The PDK used here is IHP SG13G2 with a modified .lib file: the timing, capacitance and power values were changed, while the .lef, .gds and wire RC files are unchanged. All results below are for the modified .lib, and differ from what the original PDK gives.

### config.mk
export PLATFORM = ihp-sg13g2
export DESIGN_NAME = if_id_skid_reg_flat
export DESIGN_NICKNAME = d
export VERILOG_FILES = /design/src/rtl/if_id_skid_reg_if.sv /design/src/rtl/if_id_skid_reg.sv /design/src/flat_wrapper.sv
export SDC_FILE = /design/constraint.sdc
export NUM_CORES = 1
export LEC_CHECK = 0
export BUFFER_PORTS_ARGS = -buffer_cell sg13g2_buf_4
export CORE_ASPECT_RATIO = 1.4
export CORE_MARGIN = 35
export CORE_UTILIZATION = 57
export CTS_BUF_LIST = sg13g2_buf_16
export CTS_CLUSTER_DIAMETER = 120
export DETAILED_ROUTE_END_ITERATION = 10
export GPL_ROUTABILITY_DRIVEN = 0
export GPL_TIMING_DRIVEN = 0
export LIB_FILES = /design/modified/sg13g2_stdcell_typ_1p20V_25C.lib
export PLACE_DENSITY = 0.83
export SLEW_MARGIN = 20
export SYNTH_ARGS = -nofsm -noshare
export SYNTH_HDL_FRONTEND = slang
export SYNTH_SLANG_ARGS = --single-unit
### constraint.sdc
create_clock -name CLK -period 3.38 [get_ports CLK]
set_input_delay 0.169 -clock CLK [delete_from_list [all_inputs] [get_ports CLK]]
set_output_delay 0.169 -clock CLK [all_outputs]
set_load 0.02 [all_outputs]
### src/rtl/if_id_skid_reg_if.sv
// rtl/if_id_skid_reg_if.sv - IF/ID handshake and payload bundle between fetch, the IF/ID register and decode
interface if_id_skid_reg_if #(
  parameter int unsigned XLEN = 32
);
  // fetch side
  logic            IN_VALID;
  logic [XLEN-1:0] PC_IF;
  logic [XLEN-1:0] INSTRUCTION_IF;
  logic            IN_READY;
  // decode side
  logic [XLEN-1:0] PC_IFID;
  logic [XLEN-1:0] INSTRUCTION_IFID;
  logic            VALID_IFID;

  // Pipeline environment: fetch drives the offer, decode observes the slot.
  modport master (
    output IN_VALID,
    output PC_IF,
    output INSTRUCTION_IF,
    input  IN_READY,
    input  PC_IFID,
    input  INSTRUCTION_IFID,
    input  VALID_IFID
  );

  // The IF/ID register itself.
  modport slave (
    input  IN_VALID,
    input  PC_IF,
    input  INSTRUCTION_IF,
    output IN_READY,
    output PC_IFID,
    output INSTRUCTION_IFID,
    output VALID_IFID
  );
endinterface

### src/rtl/if_id_skid_reg.sv
// rtl/if_id_skid_reg.sv - IF/ID pipeline register with 1-entry skid buffer; optional perf counters via IFID_PERF_CNT_EN
module if_id_skid_reg #(
  parameter int unsigned     XLEN      = 32,
  parameter logic [XLEN-1:0] NOP_INSTR = '0,
  parameter int unsigned     CNT_W     = 16
) (
  input  logic             CLK,
  input  logic             RESET,
  input  logic             FLUSH,
  input  logic             HOLD,
  input  logic             MEM_BUSYWAIT,
  if_id_skid_reg_if.slave  bus
`ifdef IFID_PERF_CNT_EN
  ,
  output logic [CNT_W-1:0] STALL_CNT,
  output logic [CNT_W-1:0] FLUSH_CNT
`endif
);

  // EMPTY: output slot is a bubble; FULL: output valid; SKID: output and skid both valid.
  typedef enum logic [1:0] {
    ST_EMPTY = 2'b00,
    ST_FULL  = 2'b01,
    ST_SKID  = 2'b11
  } state_t;

  state_t          state_q, state_d;
  logic [XLEN-1:0] out_pc_q, out_pc_d;
  logic [XLEN-1:0] out_instr_q, out_instr_d;
  logic [XLEN-1:0] skid_pc_q, skid_pc_d;
  logic [XLEN-1:0] skid_instr_q, skid_instr_d;
  logic            in_ready_q;

  logic adv;
  logic acc;

  // decode takes the output this cycle / fetch hands over an item this cycle
  assign adv = !HOLD && !MEM_BUSYWAIT;
  assign acc = bus.IN_VALID && in_ready_q;

  assign bus.IN_READY         = in_ready_q;
  assign bus.PC_IFID          = out_pc_q;
  assign bus.INSTRUCTION_IFID = out_instr_q;
  assign bus.VALID_IFID       = (state_q != ST_EMPTY);

  // State register; reset drops all contents at once.
  always_ff @(posedge CLK or posedge RESET) begin
    if (RESET) begin
      state_q <= ST_EMPTY;
    end else begin
      state_q <= state_d;
    end
  end

  // Next-state and next-contents; flush wins over every handshake outcome.
  always_comb begin
    state_d      = state_q;
    out_pc_d     = out_pc_q;
    out_instr_d  = out_instr_q;
    skid_pc_d    = skid_pc_q;
    skid_instr_d = skid_instr_q;

    if (FLUSH) begin
      state_d      = ST_EMPTY;
      out_pc_d     = '0;
      out_instr_d  = NOP_INSTR;
      skid_pc_d    = '0;
      skid_instr_d = NOP_INSTR;
    end else begin
      unique case (state_q)
        ST_EMPTY: begin
          // an empty slot is filled even while decode is stalled
          if (acc) begin
            state_d     = ST_FULL;
            out_pc_d    = bus.PC_IF;
            out_instr_d = bus.INSTRUCTION_IF;
          end
        end
        ST_FULL: begin
          if (adv && acc) begin
            out_pc_d    = bus.PC_IF;
            out_instr_d = bus.INSTRUCTION_IF;
          end else if (adv) begin
            state_d     = ST_EMPTY;
            out_pc_d    = '0;
            out_instr_d = NOP_INSTR;
          end else if (acc) begin
            // IN_READY was already high, so the item must be parked
            state_d      = ST_SKID;
            skid_pc_d    = bus.PC_IF;
            skid_instr_d = bus.INSTRUCTION_IF;
          end
        end
        ST_SKID: begin
          if (adv) begin
            state_d      = ST_FULL;
            out_pc_d     = skid_pc_q;
            out_instr_d  = skid_instr_q;
            skid_pc_d    = '0;
            skid_instr_d = NOP_INSTR;
          end
        end
        default: begin
          state_d     = ST_EMPTY;
          out_pc_d    = '0;
          out_instr_d = NOP_INSTR;
        end
      endcase
    end
  end

  // Output slot and skid entry storage.
  always_ff @(posedge CLK or posedge RESET) begin
    if (RESET) begin
      out_pc_q     <= '0;
      out_instr_q  <= NOP_INSTR;
      skid_pc_q    <= '0;
      skid_instr_q <= NOP_INSTR;
    end else begin
      out_pc_q     <= out_pc_d;
      out_instr_q  <= out_instr_d;
      skid_pc_q    <= skid_pc_d;
      skid_instr_q <= skid_instr_d;
    end
  end

  // IN_READY is a flop so decode stalls never reach fetch combinationally.
  always_ff @(posedge CLK or posedge RESET) begin
    if (RESET) begin
      in_ready_q <= 1'b1;
    end else begin
      in_ready_q <= (state_d != ST_SKID);
    end
  end

`ifdef IFID_PERF_CNT_EN
  logic stall_inc;
  logic flush_inc;

  assign stall_inc = bus.VALID_IFID && !adv && !FLUSH;
  assign flush_inc = FLUSH && (state_q != ST_EMPTY);

  // Saturating stall and flush counters, cleared only by reset.
  always_ff @(posedge CLK or posedge RESET) begin
    if (RESET) begin
      STALL_CNT <= '0;
      FLUSH_CNT <= '0;
    end else begin
      if (stall_inc && (STALL_CNT != {CNT_W{1'b1}})) begin
        STALL_CNT <= STALL_CNT + 1'b1;
      end
      if (flush_inc && (FLUSH_CNT != {CNT_W{1'b1}})) begin
        FLUSH_CNT <= FLUSH_CNT + 1'b1;
      end
    end
  end
`endif

endmodule

### src/flat_wrapper.sv
// flat-port wrapper written by rule: the top's interface ports become plain ports
module if_id_skid_reg_flat 
#(
  parameter int unsigned     XLEN      = 32,
  parameter logic [XLEN-1:0] NOP_INSTR = '0,
  parameter int unsigned     CNT_W     = 16
)
  (CLK, RESET, FLUSH, HOLD, MEM_BUSYWAIT, bus_IN_VALID, bus_PC_IF, bus_INSTRUCTION_IF, bus_IN_READY, bus_PC_IFID, bus_INSTRUCTION_IFID, bus_VALID_IFID);
  if_id_skid_reg_if #(.XLEN(XLEN)) bus_i ();
  input  logic CLK;
  input  logic RESET;
  input  logic FLUSH;
  input  logic HOLD;
  input  logic MEM_BUSYWAIT;
  input wire logic [$bits(bus_i.IN_VALID)-1:0] bus_IN_VALID;
  input wire logic [$bits(bus_i.PC_IF)-1:0] bus_PC_IF;
  input wire logic [$bits(bus_i.INSTRUCTION_IF)-1:0] bus_INSTRUCTION_IF;
  output wire logic [$bits(bus_i.IN_READY)-1:0] bus_IN_READY;
  output wire logic [$bits(bus_i.PC_IFID)-1:0] bus_PC_IFID;
  output wire logic [$bits(bus_i.INSTRUCTION_IFID)-1:0] bus_INSTRUCTION_IFID;
  output wire logic [$bits(bus_i.VALID_IFID)-1:0] bus_VALID_IFID;
  assign bus_i.IN_VALID = bus_IN_VALID;
  assign bus_i.PC_IF = bus_PC_IF;
  assign bus_i.INSTRUCTION_IF = bus_INSTRUCTION_IF;
  assign bus_IN_READY = bus_i.IN_READY;
  assign bus_PC_IFID = bus_i.PC_IFID;
  assign bus_INSTRUCTION_IFID = bus_i.INSTRUCTION_IFID;
  assign bus_VALID_IFID = bus_i.VALID_IFID;
  if_id_skid_reg #(.XLEN(XLEN), .NOP_INSTR(NOP_INSTR), .CNT_W(CNT_W)) u_core (.CLK(CLK), .RESET(RESET), .FLUSH(FLUSH), .HOLD(HOLD), .MEM_BUSYWAIT(MEM_BUSYWAIT), .bus(bus_i));
endmodule
### ihp-sg13g2_excerpts/config.mk
# Some lines of ihp-sg13g2/config.mk
# The design's config.mk overrides what is set with ?=.
export DONT_USE_CELLS += \
sg13g2_lgcp_1 \
sg13g2_sighold \
sg13g2_slgcp_1 \
sg13g2_dfrbp_2
export CORE_MARGIN ?= 17.5
export PLACE_DENSITY ?= 0.65
export MIN_ROUTING_LAYER    ?= Metal2
export MAX_ROUTING_LAYER    ?= Metal5
### ihp-sg13g2_excerpts/tech.lef
# Some lines of ihp-sg13g2/lef/sg13g2_tech.lef
LAYER Metal2
  TYPE ROUTING ;
  DIRECTION VERTICAL ;
  PITCH 0.48 ;
  WIDTH 0.20 ;
END Metal2
LAYER Metal3
  TYPE ROUTING ;
  DIRECTION HORIZONTAL ;
  PITCH 0.42 ;
  WIDTH 0.20 ;
END Metal3
LAYER Metal4
  TYPE ROUTING ;
  DIRECTION VERTICAL ;
  PITCH 0.48 ;
  WIDTH 0.20 ;
END Metal4
LAYER Metal5
  TYPE ROUTING ;
  DIRECTION HORIZONTAL ;
  PITCH 0.42 ;
  WIDTH 0.20 ;
END Metal5
# Some lines of ihp-sg13g2/lef/sg13g2_stdcell.lef
SITE CoreSite
  CLASS CORE ;
  SIZE 0.48 BY 3.78 ;
END CoreSite
### ihp-sg13g2_excerpts/setRC.tcl
# Some lines of ihp-sg13g2/setRC.tcl
# kohm/um and pF/um, for estimates until the routed wires are extracted.
set_layer_rc -layer Metal2 -resistance 2.53519E-03 -capacitance 1.69121E-04
set_layer_rc -layer Metal3 -resistance 1.54329E-03 -capacitance 1.82832E-04
set_layer_rc -layer Metal4 -resistance 6.31424E-04 -capacitance 1.66454E-04
set_layer_rc -layer Metal5 -resistance 6.84051E-04 -capacitance 8.57431E-05
set_wire_rc -signal -resistance 2.07259E-03 -capacitance 1.73072E-04
set_wire_rc -clock -resistance 2.48603E-03 -capacitance 1.44812E-04
### ihp-sg13g2_excerpts/modified/cells.lib
/* modified .lib: these are not the original PDK's values */
/* An excerpt, not the whole library; the values are the modified ones that the flow read. It holds,
   for a selection of cell families, the type with the most instances after synthesis (run 1). Some
   cells of the worst setup path after layout (run 1) are included. Some of that path's arcs have
   their delay table, with only the index points near the path's slews and loads. Of an arc's
   conditions, only those that set its delay on the path are kept. Further tables are examples, with
   their first few index points only. Other cells, attributes and tables are omitted. */
/* /design/modified/sg13g2_stdcell_typ_1p20V_25C.lib (modified) */
library (sg13g2_stdcell_typ_1p20V_25C) {
  delay_model : table_lookup;
  capacitive_load_unit (1,pf);
  leakage_power_unit : "1pW";
  time_unit : "1ns";
  voltage_unit : "1V";
  nom_voltage : 1.2;
  power_lut_template (POWER_7x7ds1) {
    variable_1 : input_transition_time;
    variable_2 : total_output_net_capacitance;
  }
  lu_table_template (TIMING_DELAY_7x7ds1) {
    variable_1 : input_net_transition;
    variable_2 : total_output_net_capacitance;
  }
  power_lut_template (passive_POWER_7x1ds1) {
    variable_1 : input_transition_time;
  }
  cell (sg13g2_a221oi_1) {
    area : 14.5152;
    cell_leakage_power : 236.784;
    pin (Y) {
      direction : "output";
      function : "!((A1*A2)+(B1*B2)+C1)";
      timing () {
        related_pin : "B2";
        timing_sense : negative_unate;
        timing_type : combinational;
        when : "(A1 * !A2 * B1 * !C1)";
        cell_rise (TIMING_DELAY_7x7ds1) {
          index_1 ("0.174, 0.3294, 0.6408");
          index_2 ("0.001, 0.0234");
          values ( \
            "0.255132, 0.590232", \
            "0.307896, 0.673902", \
            "0.380295, 0.819882" \
          );
        }
      }
      internal_power () {
        related_pin : "C1";
        rise_power (POWER_7x7ds1) {
          index_1 ("0.0186, 0.0966");
          index_2 ("0.001, 0.0234, 0.039");
          values ( \
            "0.00481847, 0.00522247, 0.00522381", \
            "0.00463321, 0.00491348, 0.00495819" \
          );
        }
      }
    }
    pin (A1) {
      direction : "input";
      capacitance : 0.00320387;
      rise_capacitance : 0.00317655;
      fall_capacitance : 0.0032312;
    }
    pin (A2) {
      direction : "input";
      capacitance : 0.00324267;
      rise_capacitance : 0.00329482;
      fall_capacitance : 0.00319053;
    }
    pin (B1) {
      direction : "input";
      capacitance : 0.00315849;
      rise_capacitance : 0.00314951;
      fall_capacitance : 0.00316748;
    }
    pin (B2) {
      direction : "input";
      capacitance : 0.00326224;
      rise_capacitance : 0.00333207;
      fall_capacitance : 0.00319242;
    }
    pin (C1) {
      direction : "input";
      capacitance : 0.00308437;
      rise_capacitance : 0.00316804;
      fall_capacitance : 0.0030007;
    }
  }
  cell (sg13g2_and2_1) {
    area : 9.072;
    cell_leakage_power : 122.473;
    pin (X) {
      direction : "output";
      function : "(A*B)";
      timing () {
        related_pin : "A";
        timing_sense : positive_unate;
        timing_type : combinational;
        cell_rise (TIMING_DELAY_7x7ds1) {
          index_1 ("0.0186, 0.0966");
          index_2 ("0.001, 0.0234, 0.039");
          values ( \
            "0.0769051, 0.156695, 0.207391", \
            "0.114245, 0.195164, 0.245772" \
          );
        }
      }
    }
    pin (A) {
      direction : "input";
      capacitance : 0.00223745;
      rise_capacitance : 0.00223905;
      fall_capacitance : 0.00223585;
    }
    pin (B) {
      direction : "input";
      capacitance : 0.00223179;
      rise_capacitance : 0.00227876;
      fall_capacitance : 0.00218481;
    }
  }
  cell (sg13g2_buf_2) {
    area : 9.072;
    cell_leakage_power : 134.343;
    pin (X) {
      direction : "output";
      function : "A";
    }
    pin (A) {
      direction : "input";
      capacitance : 0.00196444;
      rise_capacitance : 0.00199725;
      fall_capacitance : 0.00193164;
    }
  }
  cell (sg13g2_buf_8) {
    area : 23.5872;
    pin (X) {
      direction : "output";
      function : "A";
      timing () {
        related_pin : "A";
        timing_sense : positive_unate;
        timing_type : combinational;
        cell_rise (TIMING_DELAY_7x7ds1) {
          index_1 ("0.0186, 0.0966, 0.174, 0.3294, 0.6408, 1.263");
          index_2 ("0.001, 0.1872, 0.312");
          values ( \
            "0.0765424, 0.176334, 0.236432", \
            "0.12834, 0.229742, 0.289636", \
            "0.162038, 0.266131, 0.325896", \
            "0.210766, 0.320973, 0.380254", \
            "0.277951, 0.40125, 0.459568", \
            "0.369227, 0.516678, 0.574242" \
          );
        }
      }
    }
    pin (A) {
      direction : "input";
      capacitance : 0.00642433;
      rise_capacitance : 0.00653164;
      fall_capacitance : 0.00631704;
    }
  }
  cell (sg13g2_dfrbpq_1) {
    area : 48.9888;
    cell_leakage_power : 643.25;
    pin (Q) {
      direction : "output";
      function : "IQ";
      timing () {
        related_pin : "CLK";
        timing_sense : non_unate;
        timing_type : rising_edge;
        cell_rise (TIMING_DELAY_7x7ds1) {
          index_1 ("0.0186, 0.0966, 0.174");
          index_2 ("0.001, 0.0234");
          values ( \
            "0.168817, 0.23928", \
            "0.209394, 0.280478", \
            "0.237116, 0.30807" \
          );
        }
      }
    }
    pin (CLK) {
      direction : "input";
      capacitance : 0.00246502;
      rise_capacitance : 0.00264272;
      fall_capacitance : 0.00225769;
      internal_power () {
        rise_power (passive_POWER_7x1ds1) {
          index_1 ("0.0186, 0.0966, 0.174");
          values ( \
            "0.0114887, 0.0110869, 0.0111144" \
          );
        }
      }
    }
    pin (D) {
      direction : "input";
      capacitance : 0.00126346;
      rise_capacitance : 0.00125448;
      fall_capacitance : 0.00127245;
    }
    pin (RESET_B) {
      direction : "input";
      capacitance : 0.00452713;
      rise_capacitance : 0.00453597;
      fall_capacitance : 0.00451976;
    }
    ff (IQ,IQN) {
      clear : "RESET_B'";
      clocked_on : "CLK";
      next_state : "D";
    }
  }
  cell (sg13g2_inv_1) {
    area : 5.4432;
    cell_leakage_power : 44.7323;
    pin (Y) {
      direction : "output";
      function : "!(A)";
      timing () {
        related_pin : "A";
        timing_sense : negative_unate;
        timing_type : combinational;
        cell_rise (TIMING_DELAY_7x7ds1) {
          index_1 ("0.0186, 0.0966, 0.174");
          index_2 ("0.001, 0.0234");
          values ( \
            "0.0234438, 0.0967825", \
            "0.0454101, 0.145212", \
            "0.0563836, 0.183574" \
          );
        }
      }
    }
    pin (A) {
      direction : "input";
      capacitance : 0.00237998;
      rise_capacitance : 0.00242294;
      fall_capacitance : 0.00233704;
    }
  }
  cell (sg13g2_nand2_1) {
    area : 7.2576;
    cell_leakage_power : 108.057;
    pin (Y) {
      direction : "output";
      function : "!(A*B)";
      timing () {
        related_pin : "A";
        timing_sense : negative_unate;
        timing_type : combinational;
        cell_rise (TIMING_DELAY_7x7ds1) {
          index_1 ("0.0186, 0.0966, 0.174");
          index_2 ("0.001, 0.0234");
          values ( \
            "0.0238539, 0.0912033", \
            "0.0458909, 0.135989", \
            "0.0568883, 0.171473" \
          );
        }
      }
      internal_power () {
        related_pin : "B";
        rise_power (POWER_7x7ds1) {
          index_1 ("0.0186, 0.0966");
          index_2 ("0.001, 0.0234");
          values ( \
            "0.00195651, 0.00210449", \
            "0.0018035, 0.00196796" \
          );
        }
      }
    }
    pin (A) {
      direction : "input";
      capacitance : 0.00251076;
      rise_capacitance : 0.00254705;
      fall_capacitance : 0.00247447;
    }
    pin (B) {
      direction : "input";
      capacitance : 0.00259096;
      rise_capacitance : 0.00269355;
      fall_capacitance : 0.00248837;
    }
  }
  cell (sg13g2_nor3_1) {
    area : 9.072;
    cell_leakage_power : 146.43;
    pin (Y) {
      direction : "output";
      function : "!(A+B+C)";
      timing () {
        related_pin : "A";
        timing_sense : negative_unate;
        timing_type : combinational;
        cell_rise (TIMING_DELAY_7x7ds1) {
          index_1 ("0.0186, 0.0966, 0.174");
          index_2 ("0.001, 0.0234, 0.039");
          values ( \
            "0.0982612, 0.352771, 0.527542", \
            "0.130995, 0.38782, 0.563139", \
            "0.150875, 0.415594, 0.591187" \
          );
        }
      }
    }
    pin (A) {
      direction : "input";
      capacitance : 0.00298087;
      rise_capacitance : 0.00294043;
      fall_capacitance : 0.0030213;
    }
    pin (B) {
      direction : "input";
      capacitance : 0.00299204;
      rise_capacitance : 0.00298252;
      fall_capacitance : 0.00300156;
    }
    pin (C) {
      direction : "input";
      capacitance : 0.00286977;
      rise_capacitance : 0.00294642;
      fall_capacitance : 0.00279313;
    }
  }
  cell (sg13g2_o21ai_1) {
    area : 9.072;
    cell_leakage_power : 112.71;
    pin (Y) {
      direction : "output";
      function : "!((A1+A2)*B1)";
      timing () {
        related_pin : "B1";
        timing_sense : negative_unate;
        timing_type : combinational;
        when : "(!A1 * A2)";
        cell_rise (TIMING_DELAY_7x7ds1) {
          index_1 ("0.0966, 0.174, 0.3294");
          index_2 ("0.001, 0.0234, 0.039");
          values ( \
            "0.0719885, 0.212049, 0.288981", \
            "0.0900177, 0.264168, 0.347401", \
            "0.11557, 0.347869, 0.449182" \
          );
        }
        cell_fall (TIMING_DELAY_7x7ds1) {
          index_1 ("0.0186, 0.0966, 0.174");
          index_2 ("0.001, 0.0234");
          values ( \
            "0.0439668, 0.180606", \
            "0.0738989, 0.237463", \
            "0.0897934, 0.286068" \
          );
        }
      }
    }
    pin (A1) {
      direction : "input";
      capacitance : 0.00330412;
      rise_capacitance : 0.0033949;
      fall_capacitance : 0.00321334;
    }
    pin (A2) {
      direction : "input";
      capacitance : 0.00327379;
      rise_capacitance : 0.00345699;
      fall_capacitance : 0.00309059;
    }
    pin (B1) {
      direction : "input";
      capacitance : 0.00314544;
      rise_capacitance : 0.00323363;
      fall_capacitance : 0.00305725;
    }
  }
  cell (sg13g2_or4_1) {
    area : 14.5152;
    cell_leakage_power : 119.145;
    pin (X) {
      direction : "output";
      function : "(A+B+C+D)";
      timing () {
        related_pin : "A";
        timing_sense : positive_unate;
        timing_type : combinational;
        cell_rise (TIMING_DELAY_7x7ds1) {
          index_1 ("0.0186, 0.0966, 0.174");
          index_2 ("0.001, 0.0234, 0.039");
          values ( \
            "0.10065, 0.204415, 0.27025", \
            "0.164839, 0.268376, 0.334234", \
            "0.209195, 0.314572, 0.38019" \
          );
        }
      }
    }
    pin (A) {
      direction : "input";
      capacitance : 0.00261373;
      rise_capacitance : 0.00262703;
      fall_capacitance : 0.00260043;
    }
    pin (B) {
      direction : "input";
      capacitance : 0.00252212;
      rise_capacitance : 0.00255757;
      fall_capacitance : 0.00248668;
    }
    pin (C) {
      direction : "input";
      capacitance : 0.00248903;
      rise_capacitance : 0.00254052;
      fall_capacitance : 0.00243755;
    }
    pin (D) {
      direction : "input";
      capacitance : 0.00240611;
      rise_capacitance : 0.00251144;
      fall_capacitance : 0.00230079;
    }
  }
}
# results with the modified .lib
# [Word-level counts from Yosys, hierarchy flattened]
# Index checks and enable logic that the tools add are counted.
[word_totals] register_bits=131 in_bits=70
[classes] n_mux=26 eq_ne=9 n_reduce_logical=10
[op_table] cell="2-to-1 mux 32 bit" count=15
[op_table] cell="one-hot mux 32 bit (3 select lines)" count=2
[op_table] cell="one-hot mux 32 bit (2 select lines)" count=2
[op_table] cell="2-to-1 mux 2 bit" count=6
[op_table] cell="!= test 3 x 2 -> 1 bit, second input constant" count=3
[op_table] cell="!= test 3 bit, second input constant" count=2
[op_table] cell="one-hot mux 2 bit (3 select lines)" count=1
[op_table] cell="AND reduction 5 bit" count=1
[op_table] cell="!= test 4 x 2 -> 1 bit, second input constant" count=1
[op_table] cell="logical AND 1 bit" count=3
[op_table] cell="AND reduction 3 bit" count=1
[op_table] cell="nonzero test 3 bit" count=1
[op_table] cell="== test 2 x 1 -> 1 bit, second input constant" count=1
[op_table] cell="== test 2 bit, second input constant" count=1
[op_table] cell="zero test 1 bit" count=2
[op_table] cell="zero test 2 bit" count=1
[op_table] cell="!= test 2 bit, second input constant" count=1
[op_table] cell="nonzero test 2 bit" count=1

# [Depth between registers and ports, before layout]
# Gate-level depths: netlist (run 1).
[logic_depth] depth_word=7 depth_mapped=9 depth_no_buf=5

# [Worst setup path before layout (run 1)]
# Ideal clock, no wire load.
[synth_timing] path_kind="reg-to-reg" startpoint="register u_core.state_q[0]" endpoint="register u_core.out_pc_q[11], in the netlist u_core.bus.PC_IFID[11]" required_time_ns=3.209 stages_incl_launch_ff=10 n_path_buf=4 setup_slack_ns=1.996 t_arrival_ns=1.214 synth_period_minus_slack_ns=1.384 cell_sequence="dfrbpq_1 > buf_2 > nor2_2 > inv_2 > o21ai_1 > buf_2 > buf_8 > buf_8 > a221oi_1 > a221oi_1"
[synth_between] elab_chain_len=3 elab_cells_between_ends=9
[synth_rtl] item="start, declared" line="if_id_skid_reg.sv:27" rtl="state_t state_q, state_d;"
[synth_rtl] item="start signal, assigned" line="if_id_skid_reg.sv:51" rtl="state_q <= state_d;"
[synth_rtl] item="== test 2 x 1 -> 1 bit (tied with other cells)" line="if_id_skid_reg.sv:70" rtl="unique case (state_q)"
[synth_rtl] item="!= test 4 x 2 -> 1 bit (no line) (tied with other cells)"
[synth_rtl] item="AND reduction 3 bit (no line) or 2-to-1 mux 32 bit (tied branches)"
[synth_rtl] item="end signal, assigned" line="if_id_skid_reg.sv:120" rtl="out_pc_q <= out_pc_d;"
[synth_rtl] item="end, declared" line="if_id_skid_reg.sv:28" rtl="logic [XLEN-1:0] out_pc_q, out_pc_d;"
# Several ways; a longest one is shown, not always the timed one.
# A chain may end at the register's enable or synchronous reset.

# [Worst setup path after layout (run 1)]
[layout_timing] startpoint="register u_core.state_q[0]" endpoint="register u_core.out_pc_q[22], in the netlist u_core.bus.PC_IFID[22]"
# The elaborated chain is that of the path after synthesis.

# [The excerpt's cells in the synthesized netlist (run 1)]
[synth_cells_by_type] cell_type="dfrbpq_1" count=131 area_um2=6417.5
[synth_cells_by_type] cell_type="a221oi_1" count=115 area_um2=1669.2
[synth_cells_by_type] cell_type="inv_1" count=103 area_um2=560.6
[synth_cells_by_type] cell_type="nand2_1" count=81 area_um2=587.9
[synth_cells_by_type] cell_type="buf_2" count=37 area_um2=335.7
[synth_cells_by_type] cell_type="or4_1" count=36 area_um2=522.5
[synth_cells_by_type] cell_type="buf_8" count=12 area_um2=283.0
[synth_cells_by_type] cell_type="nor3_1" count=3 area_um2=27.2
[synth_cells_by_type] cell_type="o21ai_1" count=2 area_um2=18.1
[synth_cells_by_type] cell_type="and2_1" count=1 area_um2=9.1
[synth_cells_by_type] cell_type="other types (14)" count=236 area_um2=2289.2
[synth_cells_by_type] cell_type="total" count=757 area_um2=12720.2

# [Slew, load and delay along the final worst setup path (run 1)]
# With extracted wires. A load is pins plus wire; the timer also models wire resistance, so a delay can differ from the table's value at that load.
[layout_path_start] path_kind="reg-to-reg" launch_clock_arrival_ns=0.3704
[layout_arcs] cell_type="dfrbpq_1" arc="CLK to Q" edge_in_out="rise to rise" input_wire_delay_ns=0.0000 in_slew_ns=0.0264 load_cap_pF=0.0049 arc_delay_ns=0.1850
[layout_arcs] cell_type="buf_2" arc="A to X" edge_in_out="rise to rise" input_wire_delay_ns=0.0001 in_slew_ns=0.0335 load_cap_pF=0.0245 arc_delay_ns=0.1359
[layout_arcs] cell_type="o21ai_1" arc="B1 to Y" edge_in_out="rise to fall" input_wire_delay_ns=0.0002 in_slew_ns=0.0816 load_cap_pF=0.0176 arc_delay_ns=0.1852
[layout_arcs] cell_type="o21ai_1" arc="B1 to Y" edge_in_out="fall to rise" input_wire_delay_ns=0.0002 in_slew_ns=0.1706 load_cap_pF=0.0042 arc_delay_ns=0.1140
[layout_arcs] cell_type="buf_2" arc="A to X" edge_in_out="rise to rise" input_wire_delay_ns=0.0000 in_slew_ns=0.1164 load_cap_pF=0.0128 arc_delay_ns=0.1619
[layout_arcs] cell_type="buf_8" arc="A to X" edge_in_out="rise to rise" input_wire_delay_ns=0.0001 in_slew_ns=0.0551 load_cap_pF=0.0194 arc_delay_ns=0.1106
[layout_arcs] cell_type="buf_1" arc="A to X" edge_in_out="rise to rise" input_wire_delay_ns=0.0001 in_slew_ns=0.0336 load_cap_pF=0.0698 arc_delay_ns=0.3435
[layout_arcs] cell_type="buf_8" arc="A to X" edge_in_out="rise to rise" input_wire_delay_ns=0.0010 in_slew_ns=0.3936 load_cap_pF=0.0150 arc_delay_ns=0.2331
[layout_arcs] cell_type="buf_1" arc="A to X" edge_in_out="rise to rise" input_wire_delay_ns=0.0002 in_slew_ns=0.0526 load_cap_pF=0.0444 arc_delay_ns=0.2582
[layout_arcs] cell_type="a221oi_1" arc="C1 to Y" edge_in_out="rise to fall" input_wire_delay_ns=0.0001 in_slew_ns=0.2546 load_cap_pF=0.0094 arc_delay_ns=0.1864
[layout_arcs] cell_type="a221oi_1" arc="B2 to Y" edge_in_out="fall to rise" input_wire_delay_ns=0.0002 in_slew_ns=0.2030 load_cap_pF=0.0082 arc_delay_ns=0.3741
[layout_path_end] t_arrival_ns=2.6608 required_time_ns=3.5393 setup_slack_ns=0.8784

# results with the modified .lib
==> results.json, run 1 <==
{
  "preCtsSetupSlack_ns": 1.002,
  "yosys-top-cells-count": "131 x dfrbpq_1, 115 x a221oi_1, 103 x inv_1",
  "core_sq_um": 21870,
  "num_vias": 7640,
  "ant_nets": 0,
  "ys_seq_elements": 131,
  "htree_levels": 5,
  "grt_max_degree": 17,
  "synth.area.top_cells": "dfrbpq_1 50%, a221oi_1 13%, a21oi_1 5.6%",
  "syn-num-nets": 827,
  "slew_violations": 0,
  "die_area_sq_um": 48430,
  "routed_wl_um": 37950,
  "cp-start-kind": "register",
  "viasPerCell": 7.318,
  "yosysMostFrequentCell": "dfrbpq_1",
  "required_ns": 3.54,
  "place_area_sq_um": 15400,
  "path_cells": "buf_2, o21ai_1, o21ai_1, buf_2, buf_8, buf_1, buf_8, buf_1, a221oi_1, a221oi_1",
  "status": "finished, violations left",
  "grt_pass1_wl_um": 57030,
  "antenna_found_initial": 0,
  "power_density_nw_per_um2": 392.2,
  "grt_pass1_vias": 7424,
  "tns_ns": 0,
  "drive_gt1_frac": 0.2308,
  "crit_buf_inv": 6,
  "grt.metal3_usage": 0.1422,
  "drtPass1Iterations": 5,
  "finalWorstSetupSlack_ns": 0.8785,
  "clkSinkCount": 131,
  "fin_util": 0.8066,
  "hold_violations": 0,
  "ys_seq_area_frac": 0.5045,
  "crit_family": "buffers and inverters",
  "critPathKind": "register to register",
  "die_y_um": 246.8,
  "dp_hpwl_um": 28310,
  "cts_setup_buffers": 0,
  "numCtsBuffers": 49,
  "use_metal2": 0.2695,
  "ios": 136,
  "ctsHoldBuffers": 0,
  "slew_headroom": 0.8430,
  "ys_warn_count": 1,
  "dp_cells": 992,
  "layout_min_cycle_time_ns": 2.502,
  "use_metal4": 0.01635,
  "leakagePower_nw": 393.3,
  "busiest_layer": "Metal2",
  "fin_cells": 1044,
  "violations": "fanout limit",
  "n_antenna_cell": 0,
  "clk_latency_ns": 0.38,
  "synth_flop_cell": "dfrbpq_1",
  "post-route-period-util": 0.7401,
  "cpMaxStageDelayCell": "a221oi_1",
  "setup_viol": 0,
  "syn_area_sq_um": 12720,
  "tap_cells": 0,
  "dr.first_iter.drc_count": 716,
  "avgSynthCellArea_sq_um": 16.80,
  "power.total_mw": 6.917,
  "crit_path_end_kind": "register",
  "synthCells": 757,
  "hold_class": "primary input to register",
  "nets": 1113,
  "syn2layout_area_growth_pct": 38.65,
  "finClkSkew_ns": 0.008162,
  "fin_worst_hold_slack_ns": 0.03741,
  "max_cap_violations": 0,
  "port-buffer-count": 134,
  "row_count": 46,
  "cts_root_buffer": "buf_16",
  "synth_top_area_cell": "dfrbpq_1",
  "arrival_ns": 2.66,
  "grt-ovfl-total": 0,
  "clkTransAtPathRegs_ns": 0.03,
  "fin_area_sq_um": 17640,
  "start_util": 0.5817,
  "slowest_delay_ns": 0.37,
  "fmax_mhz": 399.8,
  "cts_tree": "done",
  "clockBufferDepth": 3,
  "drv_fanout": 1,
  "synth_top_area_share": 0.5045,
  "worstPathMaxFanout": 8,
  "drc": 0,
  "die_w_um": 196.3,
  "peakVddDrop_v": 0.008041,
  "rsz0062_at_grt": "no",
  "ys_types": 24,
  "postCtsResizedCells": 0,
  "grt_util_all_layers": 0.1034,
  "routedWlPerCell_um": 36.35,
  "worst_pin_slew_ns": 0.3937
}
[flip-flops by register name, summed over array words and instances (netlist names)]
signal,cells
u_core.bus.PC_IFID,32
u_core.state_q,2
u_core.bus.IN_READY,1
u_core.bus.INSTRUCTION_IFID,32
u_core.skid_pc_q,32
u_core.skid_instr_q,32
[report_power, final]
part | total [mW] | internal (mW) | switching [mW]
sequential | 2.40 | 2.35 | 0.0471
combinational | 0.725 | 0.391 | 0.334
clock | 3.79 | 3.20 | 0.592
total | 6.92 | 5.94 | 0.973
[area by class of cell]
type                       count  area, sq um
timing repair buffer         235         2678
fill                         765         4229
clock buffer                  49         2223
clock inverter                 3        16.33
multi-input combinational    440         4834
sequential                   131         6418
buffer                        82        901.8
inverter                     104        567.9
[worst min-delay path, cell delays in order]
cell     delay, ns
buf_4         0.08
nand2_1       0.04
a21oi_1       0.08
[kinds of logic (layout without fill, tap and decap cells)]
family | Yosys count | count (layout) | share of synthesized area
flops | 131 | 131 | 0.5045
buf+inv | 186 | 473 | 0.1155
simple gates | 195 | 195 | 0.1438
compound gates | 245 | 245 | 0.2362
[placed cells by master (no fill, tap or decap)]
cell type,synthesis,routed
a21o_1,36,36
a21oi_1,78,78
a221oi_1,115,115
a22oi_1,14,14
and2_1,1,1
buf_1,27,128
buf_16,0,49
buf_2,37,37
buf_4,6,140
buf_8,12,12
dfrbpq_1,131,131
inv_1,103,106
inv_2,1,1
nand2_1,81,81
nand2b_1,37,37
nand3_1,28,28
nand4_1,1,1
nor2_1,3,3
nor2_2,1,1
nor2b_1,2,2
nor3_1,3,3
nor4_2,1,1
o21ai_1,2,2
or2_1,1,1
or4_1,36,36
[per-layer routing]
layer | wire length (um) | up-vias
Metal5 | 77 | -
Metal3 | 14940 | 633
Metal1 | - | 3414
Metal4 | 4589 | 15
Metal2 | 18340 | 3578
[worst paths after layout]
path / start / endpoint / slack [ns] / depth (start not counted)
max in group asynchronous: RESET / u_core.bus.PC_IFID[6]$_DFFE_PP0P_ / 2.01 / 6
max: u_core.state_q[0]$_DFF_PP0_ / u_core.bus.PC_IFID[22]$_DFFE_PP0P_ / 0.88 / 10
min: bus_INSTRUCTION_IF[10] / u_core.skid_instr_q[10]$_DFFE_PP0P_ / 0.04 / 3
min reg2reg: u_core.skid_instr_q[30]$_DFFE_PP0P_ / u_core.skid_instr_q[30]$_DFFE_PP0P_ / 0.36 / 2
min in group asynchronous: RESET / u_core.skid_instr_q[22]$_DFFE_PP0P_ / 0.33 / 3
max reg2reg: u_core.state_q[0]$_DFF_PP0_ / u_core.bus.PC_IFID[22]$_DFFE_PP0P_ / 0.88 / 10
Note: power is estimated with default switching activity, not from simulation.
==> run 2: changes to the inputs <==
--- a/config.mk
+++ b/config.mk
@@ -5,17 +5,18 @@
 export SDC_FILE = /design/constraint.sdc
 export NUM_CORES = 1
 export LEC_CHECK = 0
+export ABC_AREA = 1
 export BUFFER_PORTS_ARGS = -buffer_cell sg13g2_buf_4
 export CORE_ASPECT_RATIO = 1.4
 export CORE_MARGIN = 35
-export CORE_UTILIZATION = 57
+export CORE_UTILIZATION = 58
 export CTS_BUF_LIST = sg13g2_buf_16
 export CTS_CLUSTER_DIAMETER = 120
 export DETAILED_ROUTE_END_ITERATION = 10
 export GPL_ROUTABILITY_DRIVEN = 0
 export GPL_TIMING_DRIVEN = 0
 export LIB_FILES = /design/modified/sg13g2_stdcell_typ_1p20V_25C.lib
-export PLACE_DENSITY = 0.83
+export PLACE_DENSITY = 0.82
 export SLEW_MARGIN = 20
 export SYNTH_ARGS = -nofsm -noshare
 export SYNTH_HDL_FRONTEND = slang
==> constraint.sdc (replaced) <==
create_clock -name CLK -period 2.51 [get_ports CLK]
set_input_delay 0.1255 -clock CLK [delete_from_list [all_inputs] [get_ports CLK]]
set_output_delay 0.1255 -clock CLK [all_outputs]
set_load 0.02 [all_outputs]
# results with the modified .lib
==> run 2 against run 1 <==
The flow still finishes with violations (fanout limit). Largest power group unchanged. Maximum frequency rose by 24%. First-iteration DRC count fell by 19%. Combinational power rose by 110%. Highest routed layer unchanged. Total power up 46%. Critical path type unchanged. Clock-buffer cell count unchanged. Clock skew is essentially flat. Clock power rose by 35%. Synthesized cell count up 43%. Global-route usage down 0.83 points. Via count grew 7.1%. Flip-flop and latch count stayed put.
==> results.json, run 2 <==
{
  "syn_area_sq_um": 15040,
  "crit_path_end_kind": "register",
  "grt_pass1_vias": 8091,
  "ys_warn_count": 1,
  "setup_viol": 0,
  "hold_class": "primary input to register",
  "numCtsBuffers": 49,
  "cpMaxStageDelayCell": "buf_1",
  "clkTransAtPathRegs_ns": 0.03,
  "slowest_delay_ns": 0.47,
  "post-route-period-util": 0.8068,
  "slew_headroom": 0.7745,
  "synthXorXnorAreaFrac": 0,
  "clkSinkCount": 131,
  "finalWorstSetupSlack_ns": 0.4850,
  "antenna_found_initial": 0,
  "slew_violations": 0,
  "die_w_um": 206.1,
  "cts_tree": "done",
  "clockBufferDepth": 3,
  "cts_root_buffer": "buf_16",
  "syn2layout_area_growth_pct": 32.94,
  "yosys-top-cells-count": "261 x nand2_1, 131 x dfrbpq_1, 131 x nand3_1",
  "path_cells": "buf_8, inv_1, nor2_2, nand2_2, nand2_1, buf_8, buf_1, buf_8, buf_1, nand2b_1, nand2_2, inv_1",
  "syn-num-nets": 1151,
  "p_comb_frac": 0.151,
  "cpMostUsedCell": "buf_8",
  "avgSynthCellArea_sq_um": 13.91,
  "drtPass1Iterations": 5,
  "fin_util": 0.7948,
  "worstPathMaxFanout": 8,
  "fin_worst_hold_slack_ns": 0.07409,
  "drv_fanout": 1,
  "ant_nets": 0,
  "fmax_mhz": 493.8,
  "drive_gt1_frac": 0.2586,
  "ys_types": 19,
  "arrival_ns": 2.28,
  "grt_max_degree": 17,
  "htree_levels": 5,
  "muxShareOfSynthArea": 0,
  "ctsHoldBuffers": 0,
  "max_cap_violations": 0,
  "die_y_um": 260.5,
  "routedWlPerCell_um": 27.96,
  "grt-ovfl-total": 0,
  "status": "finished, violations left",
  "p_switching_mw": 1.557,
  "ys_seq_elements": 131,
  "required_ns": 2.76,
  "internal_power_mw": 8.537,
  "drc": 0,
  "power_density_nw_per_um2": 504.8,
  "ys_seq_area_frac": 0.4267,
  "num_vias": 8180,
  "leakagePower_nw": 461.4,
  "clockPowerShare": 0.507,
  "synth_top_area_share": 0.4267,
  "worst_pin_slew_ns": 0.5655,
  "crit_family": "buffers and inverters",
  "synthCells": 1081,
  "place_area_sq_um": 17760,
  "crit_buf_inv": 7,
  "postCtsResizedCells": 0,
  "grt_pass1_wl_um": 58190,
  "finClkSkew_ns": 0.007783,
  "dp_hpwl_um": 29360,
  "viasPerCell": 5.958,
  "core_sq_um": 25160,
  "synth_top_area_cell": "dfrbpq_1",
  "dr.first_iter.drc_count": 582,
  "final_cell_mix": "261 x nand2_1, 156 x buf_4, 131 x nand3_1, 131 x dfrbpq_1, 129 x inv_1",
  "peakVddDrop_v": 0.01573,
  "dp_cells": 1321,
  "final_common_cell": "nand2_1",
  "synth_compound_area_frac": 0.001206,
  "pwr-share-seq": 0.341,
  "ios": 136,
  "nFillCells": 1062,
  "row_count": 49,
  "tns_ns": 0,
  "fin_cells": 1373,
  "hold_violations": 0,
  "die_area_sq_um": 53700,
  "synth_flop_cell": "dfrbpq_1",
  "switching_share": 0.1543,
  "clk_latency_ns": 0.38,
  "preCtsSetupSlack_ns": 0.4783,
  "power.total_mw": 10.09,
  "cts_setup_buffers": 0,
  "cp-start-kind": "register",
  "fin_area_sq_um": 20000,
  "synth.area.top_cells": "dfrbpq_1 43%, nand2_1 13%, nand3_1 7.9%",
  "yosys.area_share.simple": 0.4214,
  "nets": 1442,
  "port-buffer-count": 134,
  "n_antenna_cell": 0,
  "critPathKind": "register to register",
  "layout_min_cycle_time_ns": 2.025,
  "yosysMostFrequentCell": "nand2_1",
  "routed_wl_um": 38400,
  "violations": "fanout limit",
  "tap_cells": 0,
  "rsz0062_at_grt": "no",
  "start_util": 0.5978,
  "synth_comb_area_leader": "simple AND/OR/NAND/NOR gates",
  "grt_util_all_layers": 0.09510
}
run 2: logic make-up (layout without fill, tap and decap cells):
group,after synthesis,in the layout
simple gates,723,723
buf+inv,225,517
flops,131,131
compound gates,2,2
run 2: final cells by class:
| class | count | area (sq um) | area share |
|---|---|---|---|
| flip-flops and latches | 131 | 6418 | 0.3209 |
| multi-input cells | 725 | 6356 | 0.3178 |
| repair buffers | 240 | 2714 | 0.1357 |
| clock buffers | 49 | 2223 | 0.1112 |
| plain buffers | 87 | 1493 | 0.07468 |
| inverters | 138 | 776.6 | 0.03883 |
| clock inverters | 3 | 16.33 | 0.0008166 |
run 2: power by group through the flow:
stage / Combinational (mW) / Clock, mW / Sequential [mW]
after floorplan: 0.758 / 0 / 3.55
after global placement: 1.41 / 0 / 3.47
after detailed placement: 1.52 / 0 / 3.47
after CTS: 1.54 / 5.12 / 3.45
after global routing: 1.65 / 5.23 / 3.46
final: 1.53 / 5.12 / 3.45
run 2: worst paths after layout:
check / startpoint / end / slack (ns) / depth (start not counted)
max in group asynchronous: RESET / u_core.bus.INSTRUCTION_IFID[22]$_DFFE_PP0P_ / 1.16 / 6
hold / removal: bus_IN_VALID / u_core.bus.IN_READY$_DFF_PP1_ / 0.07 / 3
setup / recovery: u_core.state_q[0]$_DFF_PP0_ / u_core.bus.INSTRUCTION_IFID[3]$_DFFE_PP0P_ / 0.48 / 12
hold reg to reg: u_core.skid_instr_q[20]$_DFFE_PP0P_ / u_core.skid_instr_q[20]$_DFFE_PP0P_ / 0.30 / 2
setup reg to reg: u_core.state_q[0]$_DFF_PP0_ / u_core.bus.INSTRUCTION_IFID[3]$_DFFE_PP0P_ / 0.48 / 12
min in group asynchronous: RESET / u_core.skid_pc_q[8]$_DFFE_PP0P_ / 0.27 / 3
run 2: worst register-to-register path: cells and delay by family, from the launching register on:
kind	cells	stage delay [ns]
AND/OR/NAND/NOR	5	0.40
buffers and inverters	7	1.32
flip-flops	1	0.19
run 2: layer usage:
layer / vias to the layer above / track usage / routed length (um)
Metal1: 4042 / - / -
Metal2: 3674 / 0.2448 / 19380
Metal3: 450 / 0.1390 / 15860
Metal4: 14 / 0.007440 / 3061
Metal5: - / 0 / 94
==> run 3: changes to the inputs <==
==> constraint.sdc (replaced) <==
create_clock -name CLK -period 2 [get_ports CLK]
set_input_delay 0.1 -clock CLK [delete_from_list [all_inputs] [get_ports CLK]]
set_output_delay 0.1 -clock CLK [all_outputs]
set_load 0.02 [all_outputs]
# results with the modified .lib
==> run 3 against run 2 <==
The run still ends with fanout limit unresolved. Worst hold slack got worse by 0.021 ns. Wire length barely moved. Final cell count stayed put. Clock skew shrank 0.00097 ns. Global-route usage did not move. Critical path depth rose by 1. Via count about the same. Register-to-register slack got worse by 0.32 ns. Design area barely moved. Sequential share of layout area about the same. Critical path type unchanged. Highest routed layer unchanged.
==> results.json, run 3 (synthesis results as in run 2) <==
{
  "cpMaxStageDelayCell": "buf_1",
  "path_cells": "buf_8, inv_1, nor2_2, nand2_2, buf_8, buf_1, buf_8, buf_1, nand3_1, inv_2, nand2_2, nand2_2, inv_1",
  "die_area_sq_um": 53700,
  "leakagePower_nw": 461.6,
  "fin_area_sq_um": 20000,
  "routed_wl_um": 38410,
  "routedWlPerCell_um": 27.98,
  "post-route-period-util": 0.9152,
  "grt_pass1_vias": 8095,
  "finClkSkew_ns": 0.006810,
  "final_common_cell": "nand2_1",
  "num_vias": 8185,
  "cp-start-kind": "register",
  "slowest_delay_ns": 0.32,
  "drtPass1Iterations": 5,
  "nets": 1442,
  "port-buffer-count": 134,
  "nFillCells": 1060,
  "numCtsBuffers": 49,
  "viasPerCell": 5.961,
  "grt_max_degree": 17,
  "row_count": 49,
  "setup_viol": 0,
  "antenna_found_initial": 0,
  "worstPathMaxFanout": 8,
  "required_ns": 2.25,
  "grt_pass1_wl_um": 58190,
  "drv_fanout": 1,
  "tns_ns": 0,
  "ios": 136,
  "die_w_um": 206.1,
  "violations": "fanout limit",
  "power_density_nw_per_um2": 633.2,
  "layout_min_cycle_time_ns": 1.830,
  "clkSinkCount": 131,
  "peakVddDrop_v": 0.01969,
  "max_cap_violations": 0,
  "start_util": 0.5978,
  "arrival_ns": 2.08,
  "crit_family": "buffers and inverters",
  "grt-ovfl-total": 0,
  "hold_violations": 0,
  "hold_class": "primary input to register",
  "critPathKind": "register to register",
  "htree_levels": 5,
  "clkTransAtPathRegs_ns": 0.03,
  "tap_cells": 0,
  "grt_util_all_layers": 0.09510,
  "worst_pin_slew_ns": 0.3909,
  "n_antenna_cell": 0,
  "postCtsResizedCells": 1,
  "fmax_mhz": 546.3,
  "cts_setup_buffers": 0,
  "slew_violations": 0,
  "die_y_um": 260.5,
  "syn2layout_area_growth_pct": 32.98,
  "cts_root_buffer": "buf_16",
  "ant_nets": 0,
  "final_cell_mix": "261 x nand2_1, 156 x buf_4, 131 x nand3_1, 131 x dfrbpq_1, 129 x inv_1",
  "crit_path_end_kind": "register",
  "rsz0062_at_grt": "no",
  "crit_buf_inv": 8,
  "core_sq_um": 25160,
  "drive_gt1_frac": 0.2607,
  "clk_latency_ns": 0.38,
  "clockBufferDepth": 3,
  "ctsHoldBuffers": 0,
  "fin_util": 0.7950,
  "dp_hpwl_um": 29360,
  "place_area_sq_um": 17760,
  "dr.first_iter.drc_count": 549,
  "cts_tree": "done",
  "drc": 0,
  "status": "finished, violations left",
  "slew_headroom": 0.8441
}
[run 3: cell count changes in the layout (fill, tap and decap cells not counted)]
| cell | before | now |
|---|---|---|
| buf_2 | 30 | 33 |
| buf_1 | 108 | 105 |
[run 3: per-layer routing]
| layer | share of wire | wire, um | up-vias | global-route usage |
|---|---|---|---|---|
| Metal2 | 0.51 | 19560 | 3681 | 0.2448 |
| Metal1 | - | - | 4045 | - |
| Metal5 | 0.0016 | 61 | - | 0 |
| Metal3 | 0.41 | 15860 | 450 | 0.1390 |
| Metal4 | 0.076 | 2925 | 9 | 0.007440 |
[run 3: power breakdown]
| group | total [mW] | switching (mW) | internal (mW) |
|---|---|---|---|
| registers | 4.32 | 0.117 | 4.21 |
| logic | 1.91 | 0.821 | 1.09 |
| clock network | 6.43 | 1.02 | 5.41 |
[run 3: tightest hold or removal path: cells and delay by family]
family,cells,cell delay [ns]
AOI/OAI and AO/OA,1,0.14
buffers and inverters,1,0.08
and+or+nand+nor,1,0.06
[run 3: layout make-up]
class,count,area (sq um),share of cell area
plain buffers,87,1493,0.07466
clock buffers,49,2223,0.1111
clock inverters,3,16.33,0.0008164
inverters,138,776.6,0.03882
multi-input cells,725,6356,0.3178
flip-flops and latches,131,6418,0.3208
repair buffers,240,2720,0.1360
[run 3: metrics by stage]
step	power [mW]	hold WS [ns]	worst slack, ns	instances
after floorplan	5.407	0.2790	0.4950	1081
after global placement	6.115	0.2908	-0.1336	1215
after detailed placement	6.258	0.2953	-0.03166	1321
after CTS	12.69	0.02646	0.06355	1373
after global routing	12.98	0.05659	0.04095	1373
final	12.67	0.05304	0.1697	1373
[run 3: final timing paths]
| kind | startpoint | to | slack (ns) | depth (start not counted) |
|---|---|---|---|---|
| min in group asynchronous | RESET | u_core.skid_pc_q[8]$_DFFE_PP0P_ | 0.24 | 3 |
| worst min register to register | u_core.skid_instr_q[20]$_DFFE_PP0P_ | u_core.skid_instr_q[20]$_DFFE_PP0P_ | 0.30 | 2 |
| max in group asynchronous | RESET | u_core.bus.INSTRUCTION_IFID[22]$_DFFE_PP0P_ | 0.69 | 6 |
| worst max-delay path | u_core.state_q[0]$_DFF_PP0_ | u_core.bus.PC_IFID[22]$_DFFE_PP0P_ | 0.17 | 13 |
| worst min-delay path | bus_IN_VALID | u_core.bus.IN_READY$_DFF_PP1_ | 0.05 | 3 |
| worst max register to register | u_core.state_q[0]$_DFF_PP0_ | u_core.bus.PC_IFID[22]$_DFFE_PP0P_ | 0.17 | 13 |
